==> src/rtl/pcl_3w_burst_master.sv <==
// Host-protocol decoder for multi-channel 3-wire access: framed read/write bursts
// with address auto-increment, per-wait timeouts and OK/ERR status replies.
module pcl_3w_burst_master #(
  parameter int ADDR_BITS = 9,
  parameter int DATA_BITS = 16,
  parameter int CHANNELS  = 4,
  parameter int TIMEOUT   = 1024
) (
  input  logic                          in_clk,
  input  logic                          in_rst,
  input  logic [7:0]                    in_rx_data,
  input  logic                          in_rx_done,
  output logic                          out_rx_trig,
  output logic [7:0]                    out_tx_data,
  output logic                          out_tx_trig,
  input  logic                          in_tx_done,
  output logic                          out_tw_start,
  output logic [CHANNELS-1:0]           out_tw_sel,
  output logic                          out_tw_mode_wr,
  output logic [ADDR_BITS-1:0]          out_tw_addr,
  output logic [DATA_BITS-1:0]          out_tw_wr_data,
  input  logic [CHANNELS*DATA_BITS-1:0] in_tw_rd_data,
  input  logic [CHANNELS-1:0]           in_tw_busy,
  output logic [1:0]                    out_err
);
  localparam int ADDR_BYTES = (ADDR_BITS + 7) / 8;
  localparam int DATA_BYTES = (DATA_BITS + 7) / 8;
  localparam int MAX_BYTES  = (ADDR_BYTES > DATA_BYTES) ? ADDR_BYTES : DATA_BYTES;
  localparam int BC_W       = $clog2(MAX_BYTES) + 1;
  localparam int TM_W       = $clog2(TIMEOUT) + 1;
  localparam int RD_W       = DATA_BYTES * 8;
  localparam logic [7:0] ST_OK  = 8'h02;
  localparam logic [7:0] ST_ERR = 8'hEE;

  typedef enum logic [3:0] {
    WAIT_CMD, WAIT_CNT, WAIT_ADDR, WAIT_WRDATA, TW_START,
    TW_WAIT_BUSY, TW_WAIT_DONE, TX_DATA, TX_STATUS
  } state_t;

  state_t                state_q, state_nxt;
  logic [CHANNELS-1:0]   sel_q, sel_nxt;
  logic                  wr_q, wr_nxt;
  logic [7:0]            cnt_q, cnt_nxt;
  logic [ADDR_BITS-1:0]  addr_q, addr_nxt;
  logic [DATA_BITS-1:0]  wdata_q, wdata_nxt;
  logic [RD_W-1:0]       rdata_q, rdata_nxt;
  logic [BC_W-1:0]       bcnt_q, bcnt_nxt;
  logic [TM_W-1:0]       tmr_q, tmr_nxt;
  logic [1:0]            err_q, err_nxt;
  logic [7:0]            tx_data_q, tx_data_nxt;
  logic                  rx_trig_q, rx_trig_nxt;
  logic                  tx_trig_q, tx_trig_nxt;
  logic                  start_q, start_nxt;
  logic [DATA_BITS-1:0]  rd_sel;
  logic [RD_W-1:0]       rd_pad;
  logic                  busy_sel;

  always_comb begin
    rd_sel = '0;
    for (int k = 0; k < CHANNELS; k++)
      if (sel_q[k]) rd_sel = rd_sel | in_tw_rd_data[k*DATA_BITS +: DATA_BITS];
  end
  assign rd_pad   = RD_W'(rd_sel);
  assign busy_sel = |(in_tw_busy & sel_q);

  always_ff @(posedge in_clk or posedge in_rst) begin
    if (in_rst) begin
      state_q   <= WAIT_CMD;
      sel_q     <= '0;
      wr_q      <= 1'b0;
      cnt_q     <= '0;
      addr_q    <= '0;
      wdata_q   <= '0;
      rdata_q   <= '0;
      bcnt_q    <= '0;
      tmr_q     <= '0;
      err_q     <= '0;
      tx_data_q <= '0;
      rx_trig_q <= 1'b0;
      tx_trig_q <= 1'b0;
      start_q   <= 1'b0;
    end else begin
      state_q   <= state_nxt;
      sel_q     <= sel_nxt;
      wr_q      <= wr_nxt;
      cnt_q     <= cnt_nxt;
      addr_q    <= addr_nxt;
      wdata_q   <= wdata_nxt;
      rdata_q   <= rdata_nxt;
      bcnt_q    <= bcnt_nxt;
      tmr_q     <= tmr_nxt;
      err_q     <= err_nxt;
      tx_data_q <= tx_data_nxt;
      rx_trig_q <= rx_trig_nxt;
      tx_trig_q <= tx_trig_nxt;
      start_q   <= start_nxt;
    end
  end

  always_comb begin
    state_nxt   = state_q;
    sel_nxt     = sel_q;
    wr_nxt      = wr_q;
    cnt_nxt     = cnt_q;
    addr_nxt    = addr_q;
    wdata_nxt   = wdata_q;
    rdata_nxt   = rdata_q;
    bcnt_nxt    = bcnt_q;
    tmr_nxt     = tmr_q;
    err_nxt     = err_q;
    tx_data_nxt = tx_data_q;
    rx_trig_nxt = 1'b0;
    tx_trig_nxt = 1'b0;
    start_nxt   = 1'b0;
    case (state_q)
      WAIT_CMD: if (in_rx_done) begin
        if (!in_rx_data[7] && ({1'b0, in_rx_data[5:0]} < 7'(CHANNELS))) begin
          sel_nxt     = CHANNELS'(1) << in_rx_data[5:0];
          wr_nxt      = in_rx_data[6];
          err_nxt     = 2'b00;
          rx_trig_nxt = 1'b1;
          state_nxt   = WAIT_CNT;
        end else begin
          err_nxt[0]  = 1'b1;
          tx_data_nxt = ST_ERR;
          tx_trig_nxt = 1'b1;
          state_nxt   = TX_STATUS;
        end
      end
      WAIT_CNT: if (in_rx_done) begin
        if (in_rx_data == 8'd0) begin
          err_nxt[0]  = 1'b1;
          tx_data_nxt = ST_ERR;
          tx_trig_nxt = 1'b1;
          state_nxt   = TX_STATUS;
        end else begin
          cnt_nxt     = in_rx_data;
          bcnt_nxt    = BC_W'(ADDR_BYTES - 1);
          rx_trig_nxt = 1'b1;
          state_nxt   = WAIT_ADDR;
        end
      end
      // Shifting MSB-first through a truncating cast drops bits above ADDR_BITS.
      WAIT_ADDR: if (in_rx_done) begin
        addr_nxt = ADDR_BITS'({addr_q, in_rx_data});
        if (bcnt_q != '0) begin
          bcnt_nxt    = bcnt_q - 1'b1;
          rx_trig_nxt = 1'b1;
        end else if (wr_q) begin
          bcnt_nxt    = BC_W'(DATA_BYTES - 1);
          rx_trig_nxt = 1'b1;
          state_nxt   = WAIT_WRDATA;
        end else begin
          state_nxt   = TW_START;
        end
      end
      WAIT_WRDATA: if (in_rx_done) begin
        wdata_nxt = DATA_BITS'({wdata_q, in_rx_data});
        if (bcnt_q != '0) begin
          bcnt_nxt    = bcnt_q - 1'b1;
          rx_trig_nxt = 1'b1;
        end else begin
          state_nxt   = TW_START;
        end
      end
      TW_START: begin
        start_nxt = 1'b1;
        tmr_nxt   = TM_W'(TIMEOUT - 1);
        state_nxt = TW_WAIT_BUSY;
      end
      TW_WAIT_BUSY: begin
        if (busy_sel) begin
          tmr_nxt   = TM_W'(TIMEOUT - 1);
          state_nxt = TW_WAIT_DONE;
        end else if (tmr_q == '0) begin
          err_nxt[1]  = 1'b1;
          tx_data_nxt = ST_ERR;
          tx_trig_nxt = 1'b1;
          state_nxt   = TX_STATUS;
        end else begin
          tmr_nxt = tmr_q - 1'b1;
        end
      end
      TW_WAIT_DONE: begin
        if (!busy_sel) begin
          cnt_nxt = cnt_q - 8'd1;
          if (!wr_q) begin
            tx_data_nxt = rd_pad[RD_W-1 -: 8];
            rdata_nxt   = rd_pad << 8;
            bcnt_nxt    = BC_W'(DATA_BYTES - 1);
            tx_trig_nxt = 1'b1;
            state_nxt   = TX_DATA;
          end else if (cnt_q != 8'd1) begin
            addr_nxt    = addr_q + ADDR_BITS'(1);
            bcnt_nxt    = BC_W'(DATA_BYTES - 1);
            rx_trig_nxt = 1'b1;
            state_nxt   = WAIT_WRDATA;
          end else begin
            tx_data_nxt = ST_OK;
            tx_trig_nxt = 1'b1;
            state_nxt   = TX_STATUS;
          end
        end else if (tmr_q == '0) begin
          err_nxt[1]  = 1'b1;
          tx_data_nxt = ST_ERR;
          tx_trig_nxt = 1'b1;
          state_nxt   = TX_STATUS;
        end else begin
          tmr_nxt = tmr_q - 1'b1;
        end
      end
      TX_DATA: if (in_tx_done) begin
        if (bcnt_q != '0) begin
          tx_data_nxt = rdata_q[RD_W-1 -: 8];
          rdata_nxt   = rdata_q << 8;
          bcnt_nxt    = bcnt_q - 1'b1;
          tx_trig_nxt = 1'b1;
        end else if (cnt_q != 8'd0) begin
          addr_nxt  = addr_q + ADDR_BITS'(1);
          state_nxt = TW_START;
        end else begin
          tx_data_nxt = ST_OK;
          tx_trig_nxt = 1'b1;
          state_nxt   = TX_STATUS;
        end
      end
      TX_STATUS: if (in_tx_done) begin
        rx_trig_nxt = 1'b1;
        sel_nxt     = '0;
        state_nxt   = WAIT_CMD;
      end
      default: state_nxt = WAIT_CMD;
    endcase
  end

  assign out_rx_trig    = rx_trig_q;
  assign out_tx_data    = tx_data_q;
  assign out_tx_trig    = tx_trig_q;
  assign out_tw_start   = start_q;
  assign out_tw_sel     = sel_q;
  assign out_tw_mode_wr = wr_q;
  assign out_tw_addr    = addr_q;
  assign out_tw_wr_data = wdata_q;
  assign out_err        = err_q;
endmodule
==> config.mk <==
export PLATFORM = asap7
export DESIGN_NAME = pcl_3w_burst_master
export DESIGN_NICKNAME = d
export VERILOG_FILES = /design/src/rtl/pcl_3w_burst_master.sv
export SDC_FILE = /design/constraint.sdc
export NUM_CORES = 1
export LEC_CHECK = 0
export BUFFER_PORTS_ARGS = -buffer_cell BUFx2_ASAP7_75t_R
export CAP_MARGIN = 20
export CORE_MARGIN = 1.5
export CORE_UTILIZATION = 51
export CORNER = WC
export DETAILED_ROUTE_END_ITERATION = 6
export PLACE_DENSITY = 0.82
export SETUP_SLACK_MARGIN = 40.0
export SLEW_MARGIN = 30
export SYNTH_ARGS = -nofsm -noshare
export SYNTH_HDL_FRONTEND = slang
export SYNTH_SLANG_ARGS = --single-unit
==> constraint.sdc <==
# times in ps, capacitances in fF
create_clock -name in_clk -period 530 [get_ports in_clk]
set_input_delay 106 -clock in_clk [delete_from_list [all_inputs] [get_ports in_clk]]
set_output_delay 106 -clock in_clk [all_outputs]
set_load 2 [all_outputs]
* Word-level counts from Yosys, hierarchy flattened
Cells that the tools add are included.
Operators by class: shifts and indexed selects 1, bitwise operators 4, reductions and logical operators 29, equality and inequality tests 34, multiplexer cells 109, add/subtract/negate cells 4, magnitude comparators 1
Operator list (count):
- 16-bit 2-to-1 mux | 8
- 8-bit 2-to-1 mux | 15
- 4-bit 2-to-1 mux | 19
- 9-bit 2-to-1 mux | 7
- 16-bit bitwise OR | 3
- 2-bit != test (second input constant) | 21
- 8-bit one-hot mux with 5 select lines | 1
- 4-bit one-hot mux with 9 select lines | 1
- 11-bit 2-to-1 mux | 3
- 11-bit one-hot mux with 3 select lines | 1
- 1-bit 2-to-1 mux | 32
- 16-bit one-hot mux with 2 select lines | 1
- 9-bit one-hot mux with 3 select lines | 1
- 9-bit AND reduction | 3
- 2-bit 2-to-1 mux | 12
- 4-bit by 3-bit == test with 1-bit output (second input constant) | 4
- 8-bit one-hot mux with 2 select lines | 1
- 4-bit AND reduction | 3
- 11-bit logical NOT | 1
- 11-bit by 1-bit subtractor with 11-bit output (second input constant) | 1
- 2-bit one-hot mux with 5 select lines | 1
- 5-bit AND reduction | 2
- 2-bit nonzero test | 5
- 5-bit nonzero test | 2
- 28 further kinds | 34
Word-level totals: input bits 80, flip-flop bits (word level) 84, output and inout bits 43, word-level logic and storage cells 197

* Longest topological paths before layout
Gate-level depths: netlist (run 1).
word-level depth 10, depth in mapped cells 8, gate-level depth less buffers 6

* Worst setup path before layout (run 1)
OpenSTA, ideal clock, no wires.
path type input port to flip-flop, start input in_rx_data[7], end register tx_data_q[3], in the netlist out_tx_data[3], buffers on the path 2, data required time 491.1 ps, setup slack 8.2 ps, cell stages on the path 8, data arrival time 482.9 ps, library setup time 38.9 ps, cell sequence OR5x1 -> OR4x1 -> OR5x1 -> BUFx6f -> AND2x4 -> OR3x1 -> BUFx6f -> OAI22x1
Between the ends: longest elaborated chain between the ends 4, elaborated cells between the ends (all ways) 6, those cells by class eq/ne (2); reduce/logical (4)
Ends and longest elaborated chain:
- start: declaration | line 11 | input logic [7:0] in_rx_data,
- parallel branches: the longest is 3 deep, another holds 8-bit logical NOT
- 9-bit AND reduction (no line) (*)
- end signal: assignment | line 93 | tx_data_q <= tx_data_nxt;
- end: declaration | line 50 | logic [7:0] tx_data_q, tx_data_nxt;
Mark *: on every way between the ends. A chain may end at the register's enable or synchronous reset.

* Worst setup path after layout (run 1)
start register state_q[3], end register state_q[0]
Between the ends: longest elaborated chain between the ends 3, elaborated cells between the ends (all ways) 20, those cells by class eq/ne (17); mux (1); reduce/logical (2)
Ends and longest elaborated chain:
- start: declaration | line 40 | state_t state_q, state_nxt;
- start signal: assignment | line 83 | state_q <= state_nxt;
- 4-bit by 2-bit == test with 1-bit output (tied with other cells) | line 115 | case (state_q)
- 2-bit != test (no line)
- 9-bit AND reduction (no line)
Parallel ways exist; a longest one is shown, timed or not.

==> results of run 1 <==
[what timing repair did]
item	4_1_cts	5_1_grt
pin swaps	0	2
setup buffers	4	3
resized for setup	0	5
setup endpoints to repair	18	20
[sequential cells by signal, summed over array words and instances (netlist names)]
| name | count |
|---|---|
| cnt_q | 8 |
| out_tx_trig | 1 |
| tmr_q | 11 |
| bcnt_q | 2 |
| out_tw_mode_wr | 1 |
| out_rx_trig | 1 |
| state_q | 4 |
| rdata_q | 8 |
| out_tx_data | 8 |
| out_tw_addr | 9 |
| out_err | 2 |
| out_tw_sel | 4 |
| out_tw_wr_data | 16 |
| out_tw_start | 1 |
[final timing paths]
kind / startpoint / endpoint / slack, ps / cells after the start
setup / recovery: state_q[3] / state_q[0] / 45 / 7
hold / removal: in_rst / tmr_q[4] / 51 / 2
setup reg to reg: state_q[3] / state_q[0] / 45 / 7
hold reg to reg: out_tw_addr[8] / out_tw_addr[8] / 83 / 1
max in group asynchronous: in_rst / out_tw_addr[7] / 329 / 3
min in group in_clk: in_rx_data[6] / out_tw_addr[6] / 59 / 3
[cell type report]
| class | instances | share of cell area, % |
|---|---|---|
| Tap cell | 90 | 2.76 |
| Multi-Input combinational cell | 393 | 44.2 |
| Clock inverter | 4 | 0.322 |
| Inverter | 83 | 3.85 |
| Tie cell | 76 | 3.50 |
| Timing Repair Buffer | 177 | 13.9 |
| Sequential cell | 76 | 30.3 |
| Clock buffer | 10 | 1.18 |
[worst max-delay path: cells and delay by family, from the launching register on]
family | cells | cell delay, ps
AO/OA/AOI/OAI | 4 | 195
buffers and inverters | 1 | 59
flip-flops | 1 | 106
AND/OR/NAND/NOR | 2 | 90
[metal layers]
layer	GRT usage, %	vias up
M6	0	0
M2	22.0	3612
M7	0	-
M4	2.90	133
M3	20.4	623
M5	3.89	2
M1	-	2507
[per-stage QoR]
stage	worst slack [ps]	hold slack [ps]	setup TNS, ps	cell area (um2)
after floorplan	20.9	78.5	0	81.1
after global placement	-14.9	82.4	-133	92.9
after detailed placement	-15.3	83.5	-172	92.9
after CTS	42.6	52.4	0	94.8
after global routing	40.8	47.8	0	95.1
final	45.3	51.0	0	95.1
[cell usage after synthesis (7+ instances only)]
master,number
OA211x2,10
AND2x2,18
NAND2x1,47
NOR2x1,9
OAI22x1,19
AND4x1,19
DFFASRHQNx1,76
AO22x1,22
INVx1,83
OAI21x1,7
AO221x1,18
AOI22x1,7
OR3x1,23
OR2x2,9
AOI21x1,12
BUFx2,28
OR4x1,11
OA21x2,38
AO21x1,45
AND3x1,41
[placed cells by master, fill, tap and decap left out, types with 19 or more instances in the layout]
cell type,Yosys,layout
BUFx2,28,168
AO21x1,45,44
OAI22x1,19,19
OR3x1,23,23
NAND2x1,47,47
OA21x2,38,38
INVx1,83,82
AO22x1,22,22
TIEHIx1,1,76
DFFASRHQNx1,76,76
AND3x1,41,40
[power by group through the flow]
stage               logic [uW]  registers (uW)  clock network, uW
floorplan                  309             234                  0
global placement           377             238                  0
detailed placement         383             239                  0
CTS                        392             232               78.9
global route               414             236               83.4
finish                     398             233               78.5
[logic make-up (layout without fill, tap and decap cells)]
logic type / count (synthesis) / count (layout) / share of synthesized area [%]
compound gates: 195 / 195 / 30.0
xor+xnor: 1 / 1 / 0.206
buf+inv: 120 / 274 / 8.91
flops: 76 / 76 / 37.1
other cells: 1 / 76 / 0.0563
simple gates: 197 / 197 / 23.8
==> metrics.md, run 1 <==
| Metric | Value |
|---|---|
| Clk root buf | BUFx4 |
| Largest net degree at the start of global routing | 40 |
| Leakage | between 0.9 and 1 uW |
| Share of the synthesized area in the top cell type | ~37% |
| Die area | 236 um2 |
| Max_cap viols | 0 |
| All-Layer GR Usage | 10.1% |
| Antenna Cells | 0 |
| CTS hold repair buffers | 0 |
| Hold/Removal Path Class | input pin to asynchronous set/reset pin |
| RSZ-0062 raised after global routing | false |
| #FFs+latches synth | 76 |
| Setup violators final | 0 |
| Clock Latency Late Sink | 93 ps |
| Via/cell ratio | 7.57 |
| CTS HTree Levels | 3 |
| Post-layout util | 63.6% |
| CTS sink cnt | 76 |
| M2 WL | just over 600 um |
| Critical-path cell list | BUFx2 > AND2x2 > AO21x1 > OR3x1 > OA211x2 > OA211x2 > AOI22x1 |
| TritonRoute pass-1 iters | 4 |
| Final min period | 485 ps |
| Clk pin slew, worst setup/hold paths | 36 ps |
| Combinational Power Share | 56.1% |
| Area contributors post-synth | DFFASRHQNx1 (37%), NAND2x1 (5.3%), AO21x1 (5.1%), OA21x2 (5.0%), INVx1 (4.7%) |
| Ys async rst share | 100% |
| First-pass GRT wire length | 3.06 mm |
| Share of layout cells above drive strength 1 | 35.4% |
| Psw | between 200 and 300 uW |
| Clock power frac | 11.1% |
| Main synth FF type | DFFASRHQNx1 |
| Site Rows | 45 |
| Worst-path fanout max | 9 |
| Non-filler cells, final | 909 |
| Sequential share of power | 32.8% |
| WP data arrival | 546 ps |
| Final Hold Vio Count | 0 |
| Fill count | a little under 800 |
| Critical path type | register to register |
| Ports | 123 |
| Max Buffers Root-to-Sink | 2 |
| Worst setup SP type | register |
| Req. time, crit path | 591 ps |
| Cell mode on critical path | OA211x2 |
| GR Overflow Total | 0 |
| Post-Synthesis Cells | 590 |
| Maximum clock rate | 2.06 GHz |
| Vias in the first global route | 6,385 |
| Syn. warnings | 1 |
| CTS Buf Count | 9 |
| Routed WL | around 2 mm |
| Status | finished, final reports clean |
| M3 WL | 962 um |
| Post-DR wirelength/cell | about 2.2 um |
| VDD IR max | 0.00238 V |
| M4 wire len | 251 um |
| P per Cell Area | 7460 mW/mm2 |
| Final nets | 896 |
| Sequential area share after synthesis | between 30% and 40% |
| Worst-Margin Slew | 188 ps |
| Gpl congestion | 0.625 |
| Core area | between 100 and 150 um2 |
| Pwr Total | 710 uW |
| DR iter-0 viols | between 150 and 200 |
| CTS tree | built |
| Pint | 412 uW |
| Seq. cell area | 28.8 um2 |
| Syn_area_per_cell | about 0.13 um2 |
| Placed Cells | 888 |
| Drt drc | 0 |
| Rel. slew slack | between 40% and 50% |
| Crit. End Element | register |
| Die Height | 15.3 um |
| Port Buffers | 122 |
| CP max stage delay | between 100 and 150 ps |
| Switch share | around two fifths |
| Cell variety after synth | 43 |
| Die width | roughly 15 um |
| Critical Path Slowest Stage Cell | DFFASRHQNx1 |
| Yosys top cell by area | DFFASRHQNx1 |
| Antenna viol nets, final | 0 |
| Hpwl dp | 1.56 mm |
| Synthesized area | 77.8 um2 |
| Initial Utilization | 52.0% |
| Max-slew violations | 0 |
| Via Count | 6,877 |
| P&R area growth vs syn | 22.3% |
| Clock skew | 6.56 ps |
| Area of the multi-input gates | 42.0 um2 |
| Post-route clock period utilization | between 90% and 100% |
Note: power is estimated with default switching activity, not from simulation.
==> run 2: changes to the inputs <==
--- a/config.mk
+++ b/config.mk
@@ -7,11 +7,11 @@
 export LEC_CHECK = 0
 export BUFFER_PORTS_ARGS = -buffer_cell BUFx2_ASAP7_75t_R
 export CAP_MARGIN = 20
-export CORE_MARGIN = 1.5
+export CORE_MARGIN = 1.2
 export CORE_UTILIZATION = 51
 export CORNER = WC
 export DETAILED_ROUTE_END_ITERATION = 6
-export PLACE_DENSITY = 0.82
+export PLACE_DENSITY_LB_ADDON = 0.05
 export SETUP_SLACK_MARGIN = 40.0
 export SLEW_MARGIN = 30
 export SYNTH_ARGS = -nofsm -noshare
==> run 2 against run 1 <==
  * Critical path depth down 1
  * Register-to-register slack worse by 4 ps
  * Global-route usage up 0.63 points
  * Sequential power about the same
  * Clock skew up 0.38 ps
  * Combinational power about the same
  * Non-clock buffer count down 1
  * Sequential cell count unchanged
  * Sequential share of layout area down 0.22 points
  * Core utilization up 0.74 points
  * Clock-buffer cell count up 1
  * First-iteration DRC count up 17%
  * Largest power group unchanged
==> metrics.md, run 2 (synthesis gave the netlist of run 1 again) <==
| Metric | Value |
|---|---|
| Final nets | 895 (was 896) |
| CTS tree | built (unchanged) |
| Die width | 14.7 um (was 15.3 um) |
| Via/cell ratio | 7.43 (was 7.57) |
| Leakage | 0.985 uW (was 0.972 uW) |
| Req. time, crit path | 591 ps (about the same) |
| Sequential share of power | 32.2% (was 32.8%) |
| All-Layer GR Usage | 10.7% (was 10.1%) |
| Via Count | 6,764 (was 6,877) |
| Switch share | 41.7% (was 41.8%) |
| Pint | 419 uW (was 412 uW) |
| CTS HTree Levels | 3 (unchanged) |
| Worst-Margin Slew | 188 ps (about the same) |
| First-pass GRT wire length | 3.00 mm (was 3.06 mm) |
| Largest net degree at the start of global routing | 41 (was 40) |
| Post-route clock period utilization | 92.3% (was 91.4%) |
| Core area | 149 um2 (was 150 um2) |
| Rel. slew slack | 41.2% (about the same) |
| Initial Utilization | 52.2% (was 52.0%) |
| Drt drc | 0 (unchanged) |
| Setup violators final | 0 (unchanged) |
| Max-slew violations | 0 (unchanged) |
| Die area | 217 um2 (was 236 um2) |
| WP data arrival | 550 ps (was 546 ps) |
| Share of layout cells above drive strength 1 | 35.7% (was 35.4%) |
| Gpl congestion | 0.612 (was 0.625) |
| Critical path type | register to register (unchanged) |
| Crit. End Element | register (unchanged) |
| Port Buffers | 122 (unchanged) |
| DR iter-0 viols | 230 (was 197) |
| Vias in the first global route | 6,211 (was 6,385) |
| Post-DR wirelength/cell | 2.12 um (was 2.16 um) |
| Combinational Power Share | 55.1% (was 56.1%) |
| FF-to-FF End | out_tw_addr[6] (was state_q[0]) |
| CTS hold repair buffers | 0 (unchanged) |
| P per Cell Area | 7530 mW/mm2 (was 7460 mW/mm2) |
| Die Height | 14.7 um (was 15.3 um) |
| Maximum clock rate | 2.05 GHz (was 2.06 GHz) |
| Commonest non-fill, non-tap cell in the layout | BUFx2 (unchanged) |
| Status | finished, final reports clean (unchanged) |
| Pwr Total | 721 uW (was 710 uW) |
| Antenna viol nets, final | 0 (unchanged) |
| Final Hold Vio Count | 0 (unchanged) |
| Ports | 123 (unchanged) |
| Max_cap viols | 0 (unchanged) |
| Antenna Cells | 0 (unchanged) |
| Site Rows | 45 (unchanged) |
| CP Launch Point | cnt_q[2] (was state_q[3]) |
| Worst setup SP type | register (unchanged) |
| Fill count | 855 (was 773) |
| Max reg flops | 16 (unchanged) |
| CTS Buf Count | 9 (unchanged) |
| Psw | 301 uW (was 297 uW) |
| Reg2Reg Setup Slack | 41 ps (was 45 ps) |
| RSZ-0062 raised after global routing | true (was false) |
| Clock Latency Late Sink | 94 ps (was 93 ps) |
| TritonRoute pass-1 iters | 4 (unchanged) |
| Hpwl dp | 1.52 mm (was 1.56 mm) |
| Clk root buf | BUFx4 (unchanged) |
| Clock power frac | 12.7% (was 11.1%) |
| Worst-path fanout max | 8 (was 9) |
| P&R area growth vs syn | 23.2% (was 22.3%) |
| Routed WL | 1.93 mm (was 1.96 mm) |
| Final min period | 489 ps (was 485 ps) |
| Post-layout util | 64.3% (was 63.6%) |
| Clock skew | 6.94 ps (was 6.56 ps) |
| VDD IR max | 0.00288 V (was 0.00238 V) |
| Most frequent cells in the layout | BUFx2 (164), INVx1 (80), DFFASRHQNx1 (76), TIEHIx1 (76), NAND2x1 (46) (was BUFx2 (168), INVx1 (82), DFFASRHQNx1 (76), TIEHIx1 (76), NAND2x1 (47)) |
| Clk pin slew, worst setup/hold paths | 39 ps (was 36 ps) |
| GR Overflow Total | 0 (unchanged) |
| R2R Path Start | cnt_q[2] (was state_q[3]) |
| FF-to-FF path depth | 6 (was 7) |
| Hold/Removal Path Class | input pin to asynchronous set/reset pin (unchanged) |
| Max Buffers Root-to-Sink | 2 (unchanged) |
| CTS sink cnt | 76 (unchanged) |
[run 2: cell count changes in the layout (fill, tap and decap cells not counted), moves of 2 or more]
cell	change
BUFx2	-4
BUFx3	+2
INVx1	-2
INVx2	+2
INVx3	-3
INVx5	+3
[run 2: through the flow]
stage | instance area, um2 | setup TNS (ps) | setup WS (ps) | hold slack, ps | cells
3_5_place_dp | 92.9 | -225 | -16.8 | 82.9 | 886
4_1_cts | 95.3 | 0 | 43.5 | 48.4 | 906
6_report | 95.8 | 0 | 41.0 | 47.8 | 910
5_1_grt | 95.8 | 0 | 30.3 | 47.2 | 910
3_3_place_gp | 92.9 | -123 | -10.4 | 83.6 | 886
2_1_floorplan | 81.1 | 0 | 20.9 | 78.5 | 665
[run 2: cell type report]
| cell class | instances | area, um2 | area share, % |
|---|---|---|---|
| Multi-Input combinational cell | 393 | 42.1 | 44.0 |
| Sequential cell | 76 | 28.8 | 30.1 |
| Timing Repair Buffer | 176 | 13.2 | 13.8 |
| Inverter | 83 | 3.69 | 3.85 |
| Tie cell | 76 | 3.32 | 3.47 |
| Tap cell | 90 | 2.62 | 2.74 |
| Clock buffer | 11 | 1.30 | 1.36 |
| Clock inverter | 5 | 0.714 | 0.746 |
[run 2: power groups by stage]
stage          clock [uW]  combinational [uW]  sequential [uW]
3_5_place_dp            0                 383              237
2_1_floorplan           0                 309              234
4_1_cts              92.4                 388              232
6_report             91.3                 398              232
5_1_grt              97.1                 415              235
3_3_place_gp            0                 378              237
[run 2: worst max path at each step]
| stage | to | slack [ps] | cells past startpoint |
|---|---|---|---|
| finish | out_tw_addr[6] | 41 | 6 |
| global route | out_tw_addr[5] | 30 | 6 |
| CTS | out_tx_data[5] | 43 | 6 |
| detailed placement | out_tx_data[3] | -17 | 8 |
| global placement | cnt_q[0] | -10 | 8 |
| floorplan | out_tx_data[3] | 21 | 8 |
[run 2: worst max-delay path, cell delays in order (launching register included)]
cell	delay (ps)
DFFASRHQNx1	116
AND4x1	56
AND5x1	69
NOR2x1	37
AO21x1	72
OA211x2	79
OAI22x1	23
[run 2: layer usage]
layer	vias to the layer above	track usage [%]	wire length, um
M2	3590	24.8	666
M4	84	3.78	277
M1	2507	-	-
M5	2	3.32	83
M6	0	0	0
M3	581	20.6	897
M7	-	0	0
[run 2: repair_timing]
action,in CTS,in global routing
setup buffers,4,4
pin swaps,0,1
resized for setup,0,10
setup endpoints to repair,11,19
==> run 3: changes to the inputs <==
--- a/config.mk
+++ b/config.mk
@@ -5,12 +5,13 @@
 export SDC_FILE = /design/constraint.sdc
 export NUM_CORES = 1
 export LEC_CHECK = 0
-export BUFFER_PORTS_ARGS = -buffer_cell BUFx2_ASAP7_75t_R
 export CAP_MARGIN = 20
 export CORE_MARGIN = 1.2
-export CORE_UTILIZATION = 51
+export CORE_UTILIZATION = 58
 export CORNER = WC
 export DETAILED_ROUTE_END_ITERATION = 6
+export DONT_BUFFER_PORTS = 1
+export GPL_TIMING_DRIVEN = 0
 export PLACE_DENSITY_LB_ADDON = 0.05
 export SETUP_SLACK_MARGIN = 40.0
 export SLEW_MARGIN = 30
==> run 3 against run 2 <==
  * Setup slack got worse by 5.2 ps
  * Power fell by 3.4%
  * First-iteration DRC count fell by 17%
  * Combinational power fell by 5%
  * Critical path depth rose by 2
==> metrics.md, run 3 (synthesis gave the netlist of run 1 again) <==
| Metric | Value |
|---|---|
| Status | finished, final reports clean (unchanged) |
| DR iter-0 viols | 191 (was 230) |
| Final Hold Vio Count | 0 (unchanged) |
| P per Cell Area | 7870 mW/mm2 (was 7530 mW/mm2) |
| Clock Latency Late Sink | 94 ps (about the same) |
| Ports | 123 (unchanged) |
| Req. time, crit path | 595 ps (was 591 ps) |
| Largest net degree at the start of global routing | 29 (was 41) |
| Critical-path cell list | NOR2x1 > AND3x2 > BUFx6f > AND4x2 > BUFx6f > AO211x2 > AND4x1 > OA22x2 (was AND4x1 > AND5x1 > NOR2x1 > AO21x1 > OA211x2 > OAI22x1) |
| Buffer and inverter count on the worst path | 2 (was 0) |
| Worst-Margin Slew | 113 ps (was 188 ps) |
| Gpl congestion | 0.659 (was 0.612) |
| Psw | 289 uW (was 301 uW) |
| Worst-path fanout max | 10 (was 8) |
| Post-DR wirelength/cell | 2.34 um (was 2.12 um) |
| CP max stage delay | 115 ps (was 116 ps) |
| Max Buffers Root-to-Sink | 2 (unchanged) |
| TritonRoute pass-1 iters | 4 (unchanged) |
| Clk root buf | BUFx4 (unchanged) |
| Crit. End Element | register (unchanged) |
| Leakage | 0.918 uW (was 0.985 uW) |
| M4 GRT Util | 4.62% (was 3.78%) |
| Via Count | 6,326 (was 6,764) |
| First-pass GRT wire length | 2.89 mm (was 3.00 mm) |
| Core area | 130 um2 (was 149 um2) |
| Pint | 406 uW (was 419 uW) |
| Antenna Cells | 0 (unchanged) |
| Grt peak-use layer | M2 (unchanged) |
| M3 usage | 21.8% (was 20.6%) |
| Fill count | 759 (was 855) |
| Setup slack at placement | -5.44 ps (was -16.8 ps) |
| Critical path's top delay family | simple AND/OR/NAND/NOR gates (was compound AO/OA/AOI/OAI gates) |
| Die Height | 14.0 um (was 14.7 um) |
| Final min period | 494 ps (was 489 ps) |
| Max_cap viols | 0 (unchanged) |
| CTS Buf Count | 9 (unchanged) |
| Post-route clock period utilization | 93.2% (was 92.3%) |
| Cell mode on critical path | BUFx6f |
| Setup violators final | 0 (unchanged) |
| RSZ-0062 raised after global routing | true (unchanged) |
| CTS sink cnt | 76 (unchanged) |
| Final nets | 784 (was 895) |
| Vias in the first global route | 5,748 (was 6,211) |
| Switch share | 41.5% (was 41.7%) |
| Die area | 195 um2 (was 217 um2) |
| Most frequent cells in the layout | INVx1 (76), DFFASRHQNx1 (76), TIEHIx1 (76) (was BUFx2 (164), INVx1 (80), DFFASRHQNx1 (76), TIEHIx1 (76), NAND2x1 (46)) |
| Via/cell ratio | 7.99 (was 7.43) |
| Hold/Removal Path Class | input pin to register (was input pin to asynchronous set/reset pin) |
| Sequential share of power | 33.4% (was 32.2%) |
| Post-layout util | 67.8% (was 64.3%) |
| CTS HTree Levels | 3 (unchanged) |
| M2 Usage GRT | 26.1% (was 24.8%) |
| Hpwl dp | 1.43 mm (was 1.52 mm) |
| Die width | 14.0 um (was 14.7 um) |
| Site Rows | 42 (was 45) |
| Critical Path Slowest Stage Cell | DFFASRHQNx1 (unchanged) |
| WP data arrival | 559 ps (was 550 ps) |
| Clk pin slew, worst setup/hold paths | 37 ps (was 39 ps) |
| VDD IR max | 0.00251 V (was 0.00288 V) |
| Max reg flops | 16 (unchanged) |
| Clock power frac | 12.1% (was 12.7%) |
| P&R area growth vs syn | 13.8% (was 23.2%) |
| GR Overflow Total | 0 (unchanged) |
| Drt drc | 0 (unchanged) |
| Routed WL | 1.86 mm (was 1.93 mm) |
| Maximum clock rate | 2.02 GHz (was 2.05 GHz) |
| Max-slew violations | 0 (unchanged) |
| All-Layer GR Usage | 11.3% (was 10.7%) |
| Port Buffers | 0 (was 122) |
| Clock skew | 6.41 ps (was 6.94 ps) |
| Initial Utilization | 59.6% (was 52.2%) |
| Critical path type | register to register (unchanged) |
| Worst setup SP type | register (unchanged) |
| Setup slack after layout | 35.8 ps (was 41.0 ps) |
| CTS tree | built (unchanged) |
| Share of layout cells above drive strength 1 | 26.4% (was 35.7%) |
| Combinational Power Share | 54.5% (was 55.1%) |
| Antenna viol nets, final | 0 (unchanged) |
| Rel. slew slack | 64.7% (was 41.2%) |
run 3: cell count changes in the layout (fill, tap and decap cells not counted), sizes merged:
cell / previous run / this run
BUF: 187 / 77
CKINVDC: 1 / 0
INV: 87 / 86
run 3: routing by layer:
layer	vias to the layer above	wire (um)	part of all wire, %
M6	0	0	0
M5	2	67	3.6
M7	-	0	0
M4	76	291	16
M1	2284	-	-
M2	3363	625	34
M3	601	871	47
run 3: final timing paths:
kind	from	to	slack (ps)	depth (start not counted)
worst min-delay path	in_rx_data[3]	out_tw_addr[3]	10	2
worst min register to register	out_tx_data[0]	out_tx_data[0]	81	1
worst max register to register	state_q[2]	out_tx_data[2]	36	8
worst max-delay path	state_q[2]	out_tx_data[2]	36	8
max in group asynchronous	in_rst	cnt_q[0]	400	3
min in group asynchronous	in_rst	out_tw_wr_data[13]	29	2
run 3: worst reg2reg max path: stages, from the launching register on:
cell and delay (ps):
DFFASRHQNx1 115, NOR2x1 35, AND3x2 54, BUFx6f 35, AND4x2 65, BUFx6f 41
AO211x2 45, AND4x1 45, OA22x2 33
run 3: area by class of cell:
cell class | instances | area, um2 | area share, %
clock inverters | 3 | 0.233 | 0.264
flip-flops and latches | 76 | 28.8 | 32.6
tie cells | 76 | 3.32 | 3.76
inverters | 83 | 3.76 | 4.25
clock buffers | 12 | 1.40 | 1.58
well taps | 84 | 2.45 | 2.77
multi-input cells | 393 | 42.2 | 47.7
repair buffers | 28 | 2.65 | 3.00
plain buffers | 37 | 3.62 | 4.09
run 3: through the flow:
step | hold WS, ps | TNS (ps) | total power [uW] | instances | area [um2]
after detailed placement | 82.6 | -23.5 | 588 | 751 | 84.2
after floorplan | 78.5 | 0 | 543 | 665 | 81.1
final | 10.0 | 0 | 696 | 792 | 88.5
after CTS | 8.29 | 0 | 684 | 781 | 87.4
after global placement | 82.3 | -1272 | 582 | 749 | 83.6
after global routing | 4.91 | 0 | 722 | 792 | 88.5
run 3: timing repair:
item / in CTS / in global routing
gates resized for setup: 14 / 12
pin swaps: 2 / 3
setup buffers: 14 / 11
hold endpoints to repair: 23 / 0
hold buffers: 1 / 0
setup endpoints to repair: 30 / 28
gates cloned: 0 / 0
run 3: power by group through the flow:
stage                     Clock (uW)  Combinational [uW]  Sequential (uW)
final                           84.0                 380              233
after global routing            89.1                 396              237
after CTS                       85.5                 366              233
after detailed placement           0                 348              240
after global placement             0                 342              240
after floorplan                    0                 309              234
